**src/rtl/clk_div_pkg.sv**
```systemverilog
// Shared constants for the multi-channel clock divider.
// Divisor sets for simulation and for real 50 MHz hardware.
package clk_div_pkg;

  localparam int DEF_CNT_W = 32;
  localparam int MIN_DIV   = 2;

  localparam logic [4*32-1:0] DIV_SIM = {
    32'd16, 32'd8, 32'd4, 32'd2
  };

  localparam logic [4*32-1:0] DIV_HW = {
    32'd50000000, 32'd5000000,
    32'd500000, 32'd50000
  };

endpackage

```
**src/rtl/div_channel.sv**
```systemverilog
// One divider channel: phase counter, shadow/active divisor,
// square-wave output and rising-edge tick.
module div_channel #(
  parameter int CNT_W = 32,
  parameter logic [CNT_W-1:0] RST_DIV = CNT_W'(2)
) (
  input  logic             clk_50mhz,
  input  logic             rst,
  input  logic             en,
  input  logic             clr,
  input  logic             ld,
  input  logic [CNT_W-1:0] ld_val,
  output logic             clk_out,
  output logic             tick
);

  logic [CNT_W-1:0] cnt;
  logic [CNT_W-1:0] active_div;
  logic [CNT_W-1:0] shadow_div;
  logic [CNT_W-1:0] shadow_nxt;
  logic [CNT_W-1:0] n_m1;
  logic [CNT_W-1:0] half;
  logic [CNT_W-1:0] cnt_p1;
  logic             run;
  logic             bound;
  logic             hold;

  assign shadow_nxt = ld ? ld_val : shadow_div;
  assign n_m1       = active_div - CNT_W'(1);
  assign half       = active_div >> 1;
  assign cnt_p1     = cnt + CNT_W'(1);
  assign bound      = (cnt == n_m1);
  assign hold       = clr | ~en;

  // run stays low until the first boundary so no high phase
  // is emitted before the first full period has elapsed
  always_ff @(posedge clk_50mhz or posedge rst) begin
    if (rst) begin
      cnt        <= '0;
      active_div <= RST_DIV;
      shadow_div <= RST_DIV;
      run        <= 1'b0;
      clk_out    <= 1'b0;
      tick       <= 1'b0;
    end else begin
      shadow_div <= shadow_nxt;
      if (hold || bound) active_div <= shadow_nxt;
      if (hold) begin
        cnt     <= '0;
        run     <= 1'b0;
        clk_out <= 1'b0;
        tick    <= 1'b0;
      end else if (bound) begin
        cnt     <= '0;
        run     <= 1'b1;
        clk_out <= 1'b1;
        tick    <= 1'b1;
      end else begin
        cnt     <= cnt_p1;
        clk_out <= run & (cnt_p1 < half);
        tick    <= 1'b0;
      end
    end
  end

endmodule

```
**src/rtl/multi_clock_divider.sv**
```systemverilog
// N-channel programmable divider off clk_50mhz with
// glitch-free retune, per-channel enable and common phase clear.
module multi_clock_divider
  import clk_div_pkg::*;
#(
  parameter int NUM_CH = 4,
  parameter int CNT_W  = DEF_CNT_W,
  parameter logic [NUM_CH*CNT_W-1:0] DEFAULT_DIV = DIV_SIM,
  localparam int CH_W = (NUM_CH > 1) ? $clog2(NUM_CH) : 1
) (
  input  logic              clk_50mhz,
  input  logic              rst,
  input  logic [NUM_CH-1:0] ch_en,
  input  logic              sync_clr,
  input  logic              wr_en,
  input  logic [CH_W-1:0]   wr_ch,
  input  logic [CNT_W-1:0]  wr_div,
  output logic              wr_err,
  output logic [NUM_CH-1:0] clk_out,
  output logic [NUM_CH-1:0] tick
);

  logic ch_ok;
  logic div_ok;
  logic wr_ok;

  // a full power-of-two channel count makes every index legal
  generate
    if (NUM_CH == (1 << CH_W)) begin : g_full
      assign ch_ok = 1'b1;
    end else begin : g_part
      assign ch_ok = (wr_ch < CH_W'(NUM_CH));
    end
  endgenerate

  assign div_ok = (wr_div >= CNT_W'(MIN_DIV));
  assign wr_ok  = wr_en & ch_ok & div_ok;

  always_ff @(posedge clk_50mhz or posedge rst) begin
    if (rst) begin
      wr_err <= 1'b0;
    end else begin
      wr_err <= wr_en & ~wr_ok;
    end
  end

  generate
    for (genvar i = 0; i < NUM_CH; i++) begin : g_ch
      logic ld;

      assign ld = wr_ok & (wr_ch == CH_W'(i));

      div_channel #(
        .CNT_W   (CNT_W),
        .RST_DIV (DEFAULT_DIV[i*CNT_W +: CNT_W])
      ) u_ch (
        .clk_50mhz (clk_50mhz),
        .rst       (rst),
        .en        (ch_en[i]),
        .clr       (sync_clr),
        .ld        (ld),
        .ld_val    (wr_div),
        .clk_out   (clk_out[i]),
        .tick      (tick[i])
      );
    end
  endgenerate

endmodule

```
**config.mk**
```make
export PLATFORM = asap7
export DESIGN_NAME = multi_clock_divider
export DESIGN_NICKNAME = d
export VERILOG_FILES = /design/src/rtl/clk_div_pkg.sv /design/src/rtl/div_channel.sv /design/src/rtl/multi_clock_divider.sv
export SDC_FILE = /design/constraint.sdc
export NUM_CORES = 1
export LEC_CHECK = 0
export ABC_AREA = 0
export BUFFER_PORTS_ARGS = -buffer_cell BUFx3_ASAP7_75t_R
export CORE_MARGIN = 3
export CORE_UTILIZATION = 30
export CORNER = BC
export CTS_CLUSTER_SIZE = 20
export DETAILED_ROUTE_END_ITERATION = 8
export HOLD_SLACK_MARGIN = 8.0
export PLACE_DENSITY_LB_ADDON = 0.05
export SYNTH_ARGS = -nofsm -noshare
export SYNTH_HDL_FRONTEND = slang
export SYNTH_SLANG_ARGS = --single-unit
```
**constraint.sdc**
```tcl
# times in ps, capacitances in fF
create_clock -name clk_50mhz -period 3370 [get_ports clk_50mhz]
set_clock_uncertainty 5 [all_clocks]
set_input_delay 337 -clock clk_50mhz [delete_from_list [all_inputs] [get_ports clk_50mhz]]
set_output_delay 337 -clock clk_50mhz [all_outputs]
set_load 2 [all_outputs]
```
==> results.txt, run 1 <==
- Number of nets still failing antenna checks after routing: 0
- Warnings from Yosys: 1
- CTS Buf Count: 26
- In the finished design, the share of the clock period the worst path needs comes to 0.1782.
- Post-CTS timing repair inserted 0 buffers for setup.
* P&R area growth vs syn: 6.692%
* Post-detail-place hpwl: between 7 and 8 mm
- Leading cell types in the layout, fill and taps excluded: DFFASRHQNx1, TIEHIx1, OA21x2
- Number of maximum-capacitance constraint violations: 0
- Flip-flop and latch count after synthesis: between 300 and 400
- Worst hold endpoint: g_ch[2].u_ch.run
- Post-Route WL: just under 10 mm
- Clk buf depth: 3
- WL M3: between 4 and 5 mm
- Routed length on M2: 4.194 mm
* Violation count after the first detailed-routing iteration: 568
- CP arrival: 654 ps
- On the final layout, the worst hold slack is 34.47 ps.
- Setup violations remaining at the end of the flow were counted as 0.
- In this run the number of H-tree levels came out at 1.
* Via density: about 7.7
- Layout net count: roughly 3100
- Startpoint of the lowest-slack hold path: g_ch[2].u_ch.run
* Site row count: 133
* Diodes inserted: 0
* Fin. Hold Viols: 0
- Hold bufs inserted after CTS: 0
- Mean instance size in the synthesized netlist: 0.1417 um^2
- For this run, design rule violations remaining after detail routing come to 0.
- Path type of the worst setup path: in2reg
* Placed cells: between 3000 and 4000
- The core region is 0.001301 mm^2.
- Total non-filler cell area in the finished layout: around 420 um^2
* Global-route wire length before repair: 14.26 mm
- In the final layout, the share of cells above drive strength 1 is 0.3061.
- Global routing finished with a remaining overflow of 0.
- For this design the top-level I/O count stands at 51.
* Detail-routed net length per standard cell: 2.825 um
* Via count of the first global-routing pass: approximately 23000
- The floorplan step set the die width to approximately 42 um.
* Final slew viol count: 0
- The worst pin sits at a relative slew slack of 0.1728.
- Before antenna repair, the detailed router went through 6 iterations.
* Number of distinct library cells after synthesis: 47
- Initial Util: 0.3036
- The number of cells on the worst reg-to-reg path is 11.
- Die Height: 42.29 um
* Largest driver fanout on the critical path: 64
- Static timing analysis puts the maximum clock frequency at 1.665 GHz.
- In the final timing run, aggregate negative setup slack is 0 ps.
- Nature of the critical path endpoint: flop
* Result of the run: completed
- Root Buffer Master: BUFx8
* Worst reg2reg path startpoint: g_ch[0].u_ch.active_div[1]
* Largest voltage drop on the vdd net: 602.3 uV
- Setup repair after global routing left no endpoint under its margin.
- The later pin in the worst-skew pair is clocked with a latency of 82 ps.
- TritonCTS built the clock tree.
- Of the synthesized area, sequential elements account for 0.3810.
- Final estimated routing congestion in global placement: 0.5573
- Post-cts gate resize count: 0
- Along the worst hold path, the cell count comes to 1.
* Number of filler instances in the final layout: 6089
- The worst setup path is launched from an input pin.
- Final critical-path required period: 600.6 ps
- Largest net degree at the start of global routing: 113
* Post-Place Setup Slack: 2707 ps
* Final Non-Filler Cells: 3410
* Transition time of the tightest slew-check pin: roughly 260 ps
- Tot GR Track Use: 0.06192
- The tightest min-delay check is of the reg2reg type.
- Sinks on Clock Net: 397
- Crit Reg-Reg Endpoint: g_ch[0].u_ch.active_div[8]
- Count of port buffers added during placement: 50
* Clock transition at the registers of the reported paths: 13 ps
* Endpoint required time on the critical path: around 3400 ps
* Synth Instances: 2787
* Power Density: 1112 mW/mm^2
* LEAKAGE: ~230 nW
* Total Power: 0.4686 mW
* M4 wire length: 505 um
* Most frequently used flop master after synthesis: DFFASRHQNx1
* Final Core Density: 0.3239
* Die Outline Area: between 0.0015 and 0.002 mm^2
- Register-to-register setup slack: ~2800 ps
- Async set or reset register ratio after synthesis: 1.000
- The worst path meets setup with around 2800 ps of slack.
- Syn Std Cell Area: roughly 400 um^2
- The routed layout has 26410 vias.
- Post-placement cell area: 410.7 um^2
report_power, final:
group,switching (mW),leakage (nW),internal [mW]
combinational,0.0552,172,0.0702
clock,0.0697,10.0,0.0813
sequential,0.0336,44.3,0.158
worst max-delay path: stages:
cell and delay [ps]:
BUFx3 15, OR4x1 28, OR5x1 33, OR4x1 33, AND3x1 22, NAND2x2 84, OA21x2 38, OR2x2 15
OA21x2 16
sequential cells by signal, summed over array words and instances (netlist names):
| signal | count |
|---|---|
| g_ch.u_ch.shadow_div | 128 |
| g_ch.u_ch.cnt | 128 |
| g_ch.u_ch.tick | 4 |
| wr_err | 1 |
| g_ch.u_ch.clk_out | 4 |
| g_ch.u_ch.active_div | 128 |
| g_ch.u_ch.run | 4 |
worst max path at each step:
stage	start	slack (ps)	to	cells after the start
after floorplan	rst	1997	g_ch[0].u_ch.active_div[1]	1
after global placement	wr_div[22]	2709	g_ch[3].u_ch.active_div[9]	9
after detailed placement	wr_div[22]	2707	g_ch[3].u_ch.active_div[4]	9
after CTS	wr_div[22]	2790	g_ch[3].u_ch.active_div[9]	9
after global routing	wr_div[22]	2772	g_ch[3].u_ch.active_div[9]	9
final	wr_div[22]	2769	g_ch[3].u_ch.active_div[9]	9
per-layer routing:
layer / global-route usage / part of all wire / vias up
M1: - / - / 9776
M2: 0.1522 / 0.44 / 15660
M3: 0.1279 / 0.49 / 896
M4: 0.01049 / 0.052 / 80
M5: 0.008251 / 0.018 / 0
M6: 0 / 0 / 0
M7: 0 / 0 / -
cell type report:
type	instances	area, um^2	share of cell area
inverter	149	6.546	0.01553
tap	333	9.710	0.02304
clock buffer	36	9.564	0.02270
timing repair buffer	59	5.336	0.01266
sequential	397	150.5	0.3571
multi-input combinational	2031	221.3	0.5250
clock inverter	8	1.166	0.002768
tie	397	17.36	0.04120
kinds of logic (layout without fill, tap and decap cells):
logic type,Yosys count,in the layout,synth area share
flops,397,397,0.3810
xor+xnor,278,278,0.1129
compound gates,626,626,0.1736
other cells,1,397,0.0001107
buf+inv,358,252,0.05909
fa+ha+maj,20,20,0.006644
simple gates,1107,1107,0.2667
synth_stat cells, types with 17 or more instances:
cell type	instances	share of area
DFFASRHQNx1	397	0.38
NAND2x1	205	0.045
OA21x2	205	0.053
AO21x1	190	0.042
BUFx2	182	0.034
XNOR2x2	174	0.071
AND2x2	161	0.036
NOR2x1	161	0.036
INVx1	149	0.016
AND3x1	129	0.029
OR3x1	116	0.026
XOR2x2	104	0.042
OR2x2	76	0.017
AND4x1	70	0.018
OR4x1	62	0.016
OAI21x1	43	0.013
OA211x2	39	0.012
AND5x1	36	0.011
AOI21x1	31	0.0092
AO22x1	29	0.0096
OR5x1	29	0.0086
AND2x4	20	0.0074
MAJx2	20	0.0066
AO32x1	19	0.0056
NOR3x1	17	0.0069
(Power assumes the default switching activity.)
==> run 2: changes to the inputs <==
Clock period 3370 ps to 540 ps, I/O delays scaled along.
==> results.txt, run 2 (synthesized netlist as in run 1, its figures left out) <==
- Number of nets still failing antenna checks after routing: 0
- Detailed routing inserted a total of 27110 vias.
- Largest net degree at the start of global routing: between 90 and 100
* Detail-routed net length per standard cell: 2.886 um
- Worst-case reg-to-reg path depth: 11
* Largest voltage drop on the vdd net: around 3300 uV
* Tot GR Track Use: 0.06548
- Startpoint type of the worst setup path: flop
- LEAKAGE: 232.3 nW
* Largest registers: g_ch.u_ch.active_div x128, g_ch.u_ch.cnt x128, g_ch.u_ch.shadow_div x128
* Total global routing overflow: 0
* Initial Util: 0.3036
- The kind of cell with the highest combined delay along the critical path is simple AND/OR/NAND/NOR gates.
* Critical path's slowest cell: DFFASRHQNx1
* Sw Pwr: slightly below 1 mW
* Final Worst Setup Slack: 51.60 ps
- Post-cts gate resize count: 0
- Setup violations remaining at the end of the flow were counted as 0.
* Critical path, cell by cell: AND5x2 > AND4x2 > AND4x1 > XOR2x2 > OR5x1 > OR5x1 > OR4x1 > AND3x2 > BUFx6f > NAND2x1 > OA21x2
- Violation count after the first detailed-routing iteration: just under 600
- The clock reaches the later pin of the worst-skew pair after slightly below 80 ps.
- The number of clock buffers added by TritonCTS is 26.
- Critical Path Most Common Cell: OR5x1
- Diodes inserted: 0
- Result of the run: completed
* Post-Route WL: 10.16 mm
- The number of hold violations in the final report is 0.
- In this run the clock root is driven by a BUFx8.
- STA classifies the critical path endpoint as a flop.
* H-tree depth: 1
- Clock transition at the registers of the reported paths: 12 ps
- Largest driver fanout on the critical path: 27
* Share of power burned in registers: 0.403
- Sinks on Clock Net: 397
* Clk network pwr share: 0.316
* Max_slew headroom: 0.2516
* Timing-limited maximum frequency: between 2 and 2.5 GHz
- The clock passes through at most 3 buffers.
* Share of the clock period used by the worst path after layout: 0.9044
- Switching fraction of total power: 0.3388
- Buffers added to address setup during post-CTS repair amount to 0.
* Min-Delay Path Class: in2reg
- Setup repair after global routing missed its margin: no
- Die Height: 42.29 um
* Hold Path Depth: 3
* Setup tns final: 0 ps
* Total Power: slightly below 3 mW
* Startpoint of the lowest-slack hold path: wr_div[28]
- Before CTS, the worst setup slack after placement is 73.28 ps.
- After legalization and detailed placement, the total HPWL measured 7.011 mm.
* Number of maximum-capacitance constraint violations: 0
* Transition time of the tightest slew-check pin: 239.5 ps
- For flop-to-flop paths, the worst setup slack is 52 ps.
- P&R area growth vs syn: 8.855%
- CP arrival: 543 ps
- The first global-routing pass estimated between 10 and 15 mm of wire.
- The largest single stage delay on the critical path is 65 ps.
- Total iterations of the first detailed-routing run: 4
* Power Density: 6813 mW/mm^2
- After filler insertion, the fill cell instance count of the layout stands at roughly 6100.
- Boundary Pins: 51
* Site row count: 133
- In this run the cell area measured after placement is ~410 um^2.
* Via density: 7.699
- The congestion estimate from routability-driven global placement came to 0.5613.
- In the routed design, unresolved DRC markers number 0.
- Hold bufs inserted after CTS: between 90 and 100
- Crit Reg-Reg Endpoint: g_ch[0].u_ch.active_div[4]
- The die is 42.29 um wide.
- Count of port buffers added during placement: 50
* Final slew viol count: 0
* Power Internal: 1.937 mW
* TritonCTS clock tree: done
* Core Region: about 0.0013 mm^2
- Leaving out fill and tap cells, the most frequent cells in the layout are DFFASRHQNx1, TIEHIx1, OA21x2.
- Final critical-path required period: 488.4 ps
- Worst hold endpoint: g_ch[0].u_ch.shadow_div[28]
- Combinational Power Share: 0.280
- Total non-filler cell area in the finished layout: 430.0 um^2
- Via count of the first global-routing pass: 24030
* Final Core Density: 0.3305
- At the end of the flow, the number of nets in the layout was about 3200.
- Fraction of layout instances using a drive strength above 1: 0.3303
- Path type of the worst setup path: reg2reg
- The worst register-to-register path begins at g_ch[0].u_ch.active_div[1].
- Endpoint required time on the critical path: 594 ps
- Crit path buffers/inverters: 1
- The floorplan step defined a die boundary enclosing roughly 0.0018 mm^2.
-- run 2: changes by cell type in the layout (fill, tap and decap cells not counted), sizes merged --
cell and change:
CKINVDC -1, BUF +111, INV +1
-- run 2: worst max path at each step --
stage                          startpoint                          end  slack (ps)  cells past startpoint
2_1_floorplan                         rst   g_ch[0].u_ch.active_div[1]         131                      1
3_3_place_gp   g_ch[2].u_ch.active_div[2]   g_ch[2].u_ch.active_div[8]          78                     11
3_5_place_dp   g_ch[0].u_ch.active_div[1]  g_ch[0].u_ch.active_div[20]          73                     11
4_1_cts        g_ch[0].u_ch.active_div[1]  g_ch[0].u_ch.active_div[14]          64                     11
5_1_grt        g_ch[0].u_ch.active_div[1]   g_ch[0].u_ch.active_div[4]          43                     11
6_report       g_ch[0].u_ch.active_div[1]   g_ch[0].u_ch.active_div[4]          52                     11
-- run 2: worst min-delay path: cells and delay by family --
kind | cells | cell delay (ps)
compound gates | 1 | 22
buf+inv | 2 | 26
-- run 2: layer usage --
metal  routed length (um)  track usage  vias up
M5                    160     0.007554        2
M6                      0            0        0
M4                    597      0.01450       85
M7                      0            0        -
M1                      -            -    10000
M2                   4372       0.1574    16140
M3                   5031       0.1365      883
-- run 2: final cells by class --
type	instances	area, um^2	share of cell area
clock buffer	34	9.302	0.02163
timing repair buffer	172	14.22	0.03306
tap	333	9.710	0.02258
inverter	149	6.619	0.01539
tie	397	17.36	0.04039
multi-input combinational	2031	221.3	0.5146
clock inverter	8	1.021	0.002374
sequential	397	150.5	0.3500
-- run 2: power groups by stage --
stage	sequential [mW]	clock [mW]	combinational, mW
final	1.18	0.927	0.821
after global routing	1.20	0.986	0.862
after detailed placement	1.20	0	0.801
after floorplan	1.10	0	0.823
after CTS	1.19	0.951	0.825
after global placement	1.20	0	0.799
-- run 2: through the flow --
| stage | hold slack, ps | cells |
|---|---|---|
| 2_1_floorplan | 32.43 | 3183 |
| 3_3_place_gp | 33.83 | 3386 |
| 3_5_place_dp | 34.41 | 3386 |
| 4_1_cts | 8.015 | 3521 |
| 5_1_grt | 8.962 | 3521 |
| 6_report | 13.95 | 3521 |
==> run 3: changes to the inputs <==
Settings changed: ABC_AREA 0 to 1.
==> results.txt, run 3 <==
- Across all setup checks in the final design, the least slack found is 104.3 ps.
* Final slew viol count: 0
* H-tree depth: 1
- Leading cell type in the layout, fill and taps excluded: NAND2x1
* Die X: around 45 um
- The critical path in this run is classified as reg2reg.
* Register-to-register setup slack: 104 ps
- Root Buffer Master: BUFx8
* Share of the clock period used by the worst path after layout: 0.8068
* Number of maximum-capacitance constraint violations: 0
* Post-Place Setup Slack: 113.5 ps
* Most frequently used flop master after synthesis: DFFASRHQNx1
* Sinks on Clock Net: 397
* Timing-limited maximum frequency: 2.295 GHz
* Area share of the leading cell type in the synthesized netlist: 0.3239
- The number of different library cells used by synthesis comes to 41.
- Total global routing overflow: 0
- Of all flip-flops after synthesis, the portion carrying an async set or reset was 1.000.
* TritonCTS clock tree: done
- Via density: 6.882
* Die Outline Area: 0.002057 mm^2
* Flip-flop and latch count after synthesis: 397
* Via count of the first global-routing pass: 26850
- By count the netlist is led by NAND2x1, INVx1, OAI21x1.
- Mean instance size in the synthesized netlist: about 0.13 um^2
* Min-Delay Path Class: in2reg
- Setup repair after global routing missed its margin: no
* Endpoint required time on the critical path: just under 600 ps
* Clock insertion delay at the later pin of the skew report: 78 ps
- Synth Instances: 3569
* Total iterations of the first detailed-routing run: 4
- Post-CTS setup buffer count: 0
- Setup-violating endpoint count in the final report: 0
- STA classifies the critical path startpoint as a flop.
- Violation count after the first detailed-routing iteration: 404
* Die Height: 45.35 um
- Sorting the synthesized cells by area gives the leading types as DFFASRHQNx1, OAI21x1, NAND2x1, NOR2x1, XOR2x2.
- Detailed-route DRC error count: 0
- The area growth from synthesis to layout is 7.865%.
* Most frequent cell after synthesis: NAND2x1
* Result of the run: completed
- At the worst endpoint, the arrival time is just under 500 ps.
- Post-cts gate resize count: 0
- The worst setup path is captured at a flop.
- Hold timing on the final database bottoms out at a slack of 14.92 ps.
- The clock passes through at most 3 buffers.
* Layout net count: 4008
- In the final layout, the registers with the most flip-flops are g_ch.u_ch.active_div x128, g_ch.u_ch.cnt x128, g_ch.u_ch.shadow_div x128.
* Largest driver fanout on the critical path: 28
- Final estimated routing congestion in global placement: about 0.56
* Clock transition at the registers of the reported paths: 13 ps
- Diodes inserted: 0
- 51 I/O pins were placed.
- Largest voltage drop on the vdd net: 3240 uV
* Post-Route WL: ~12 mm
- The library cells used most frequently in the layout, excluding fill and tap cells, are NAND2x1, INVx1, OAI21x1.
- Warnings from Yosys: 1
* Tot GR Track Use: 0.06709
- In this run the remaining antenna-violating nets after routing total 0.
- In this run, post-CTS hold repair placed 37 buffers.
- The biggest area contributor in the post-synthesis netlist is DFFASRHQNx1.
* Syn Std Cell Area: 464.6 um^2
- Post-detail-place hpwl: ~9 mm
- Largest net degree at the start of global routing: 102
* Final critical-path required period: 435.7 ps
- Max_slew headroom: 0.2590
- Fin. Hold Viols: 0
- Final Core Density: 0.3278
* DR vias: between 20000 and 30000
- Site row count: 144
- After detailed routing, the average wire length per cell comes to between 2 and 3 um.
- Setup tns final: 0 ps
* Fraction of layout instances using a drive strength above 1: 0.1611
- For the pin with the worst max-slew slack, the measured transition is 237.1 ps.
- Power Density: 6425 mW/mm^2
* Share of synthesized area occupied by flip-flops and latches: 0.3239
- Initial Util: 0.3039
- Clock tree synthesis inserted a total of 27 buffers.
- Summed over all cells, the static leakage comes to 251.8 nW.
- Core Region: 0.001528 mm^2
* Global-route wire length before repair: 17.14 mm
- Count of port buffers added during placement: 50
run 3: changes by cell type after synthesis, sizes merged, moves of 65 or more:
cell   change
OR2       -65
OR3      -112
NOR2     +293
XOR2     +118
NAND3    +148
XNOR2    -117
AND2      -92
AO21     -154
AND3      -77
OAI21    +473
AOI21     +90
NAND2    +378
OA21     -186
INV      +413
run 3: per-stage QoR:
stage / cells / power [mW] / cell area (um^2)
after floorplan: 3965 / 2.160 / 481.9
after global placement: 4261 / 2.291 / 487.7
after detailed placement: 4261 / 2.289 / 487.7
after CTS: 4345 / 3.264 / 501.1
after global routing: 4345 / 3.358 / 501.1
final: 4345 / 3.219 / 501.1
run 3: critical path, stage by stage, from the launching register on:
cell	delay [ps]
DFFASRHQNx1	53
NAND2x1	22
NOR2x2	18
NAND3x1	32
NOR3x1	27
NAND3x2	24
XOR2x2	28
NAND2x1	11
INVx1	9
NAND2x1	11
NOR2x1	14
NAND3x2	47
NAND2x2	55
NOR2x1	20
run 3: worst paths after layout:
kind	end	depth (start not counted)	from
worst max-delay path	g_ch[0].u_ch.cnt[0]	13	g_ch[0].u_ch.active_div[1]
worst min-delay path	g_ch[1].u_ch.shadow_div[11]	3	wr_div[11]
worst max register to register	g_ch[0].u_ch.cnt[0]	13	g_ch[0].u_ch.active_div[1]
worst min register to register	g_ch[3].u_ch.run	1	g_ch[3].u_ch.run
max in group asynchronous	g_ch[1].u_ch.shadow_div[2]	6	rst
min in group asynchronous	g_ch[1].u_ch.cnt[12]	5	rst
run 3: kinds of logic after synthesis:
logic type	share of synthesized area
simple gates	0.3161
compound gates	0.1798
buf+inv	0.08081
flops	0.3239
xor+xnor	0.09641
fa+ha+maj	0.002825
other cells	0.00009415
run 3: layout make-up:
type | instances | area, um^2
Clock buffer | 36 | 9.244
Timing Repair Buffer | 122 | 10.54
Multi-Input combinational cell | 2459 | 276.6
Inverter | 562 | 24.83
Tap cell | 361 | 10.53
Sequential cell | 397 | 150.5
Fill cell | 7572 | 1027
Clock inverter | 11 | 1.502
Tie cell | 397 | 17.36
run 3: layer usage:
metal / GRT usage / routed length (um) / vias to the layer above
M7: 0 / 0 / -
M6: 0 / 0 / 0
M5: 0.008300 / 207 / 0
M4: 0.008400 / 358 / 82
M3: 0.1360 / 5684 / 575
M2: 0.1710 / 5474 / 17740
M1: - / - / 11510
run 3: power breakdown:
part	switching, mW	internal, mW	total, mW
clock	0.461	0.493	0.954
combinational	0.722	0.463	1.19
sequential	0.140	0.940	1.08
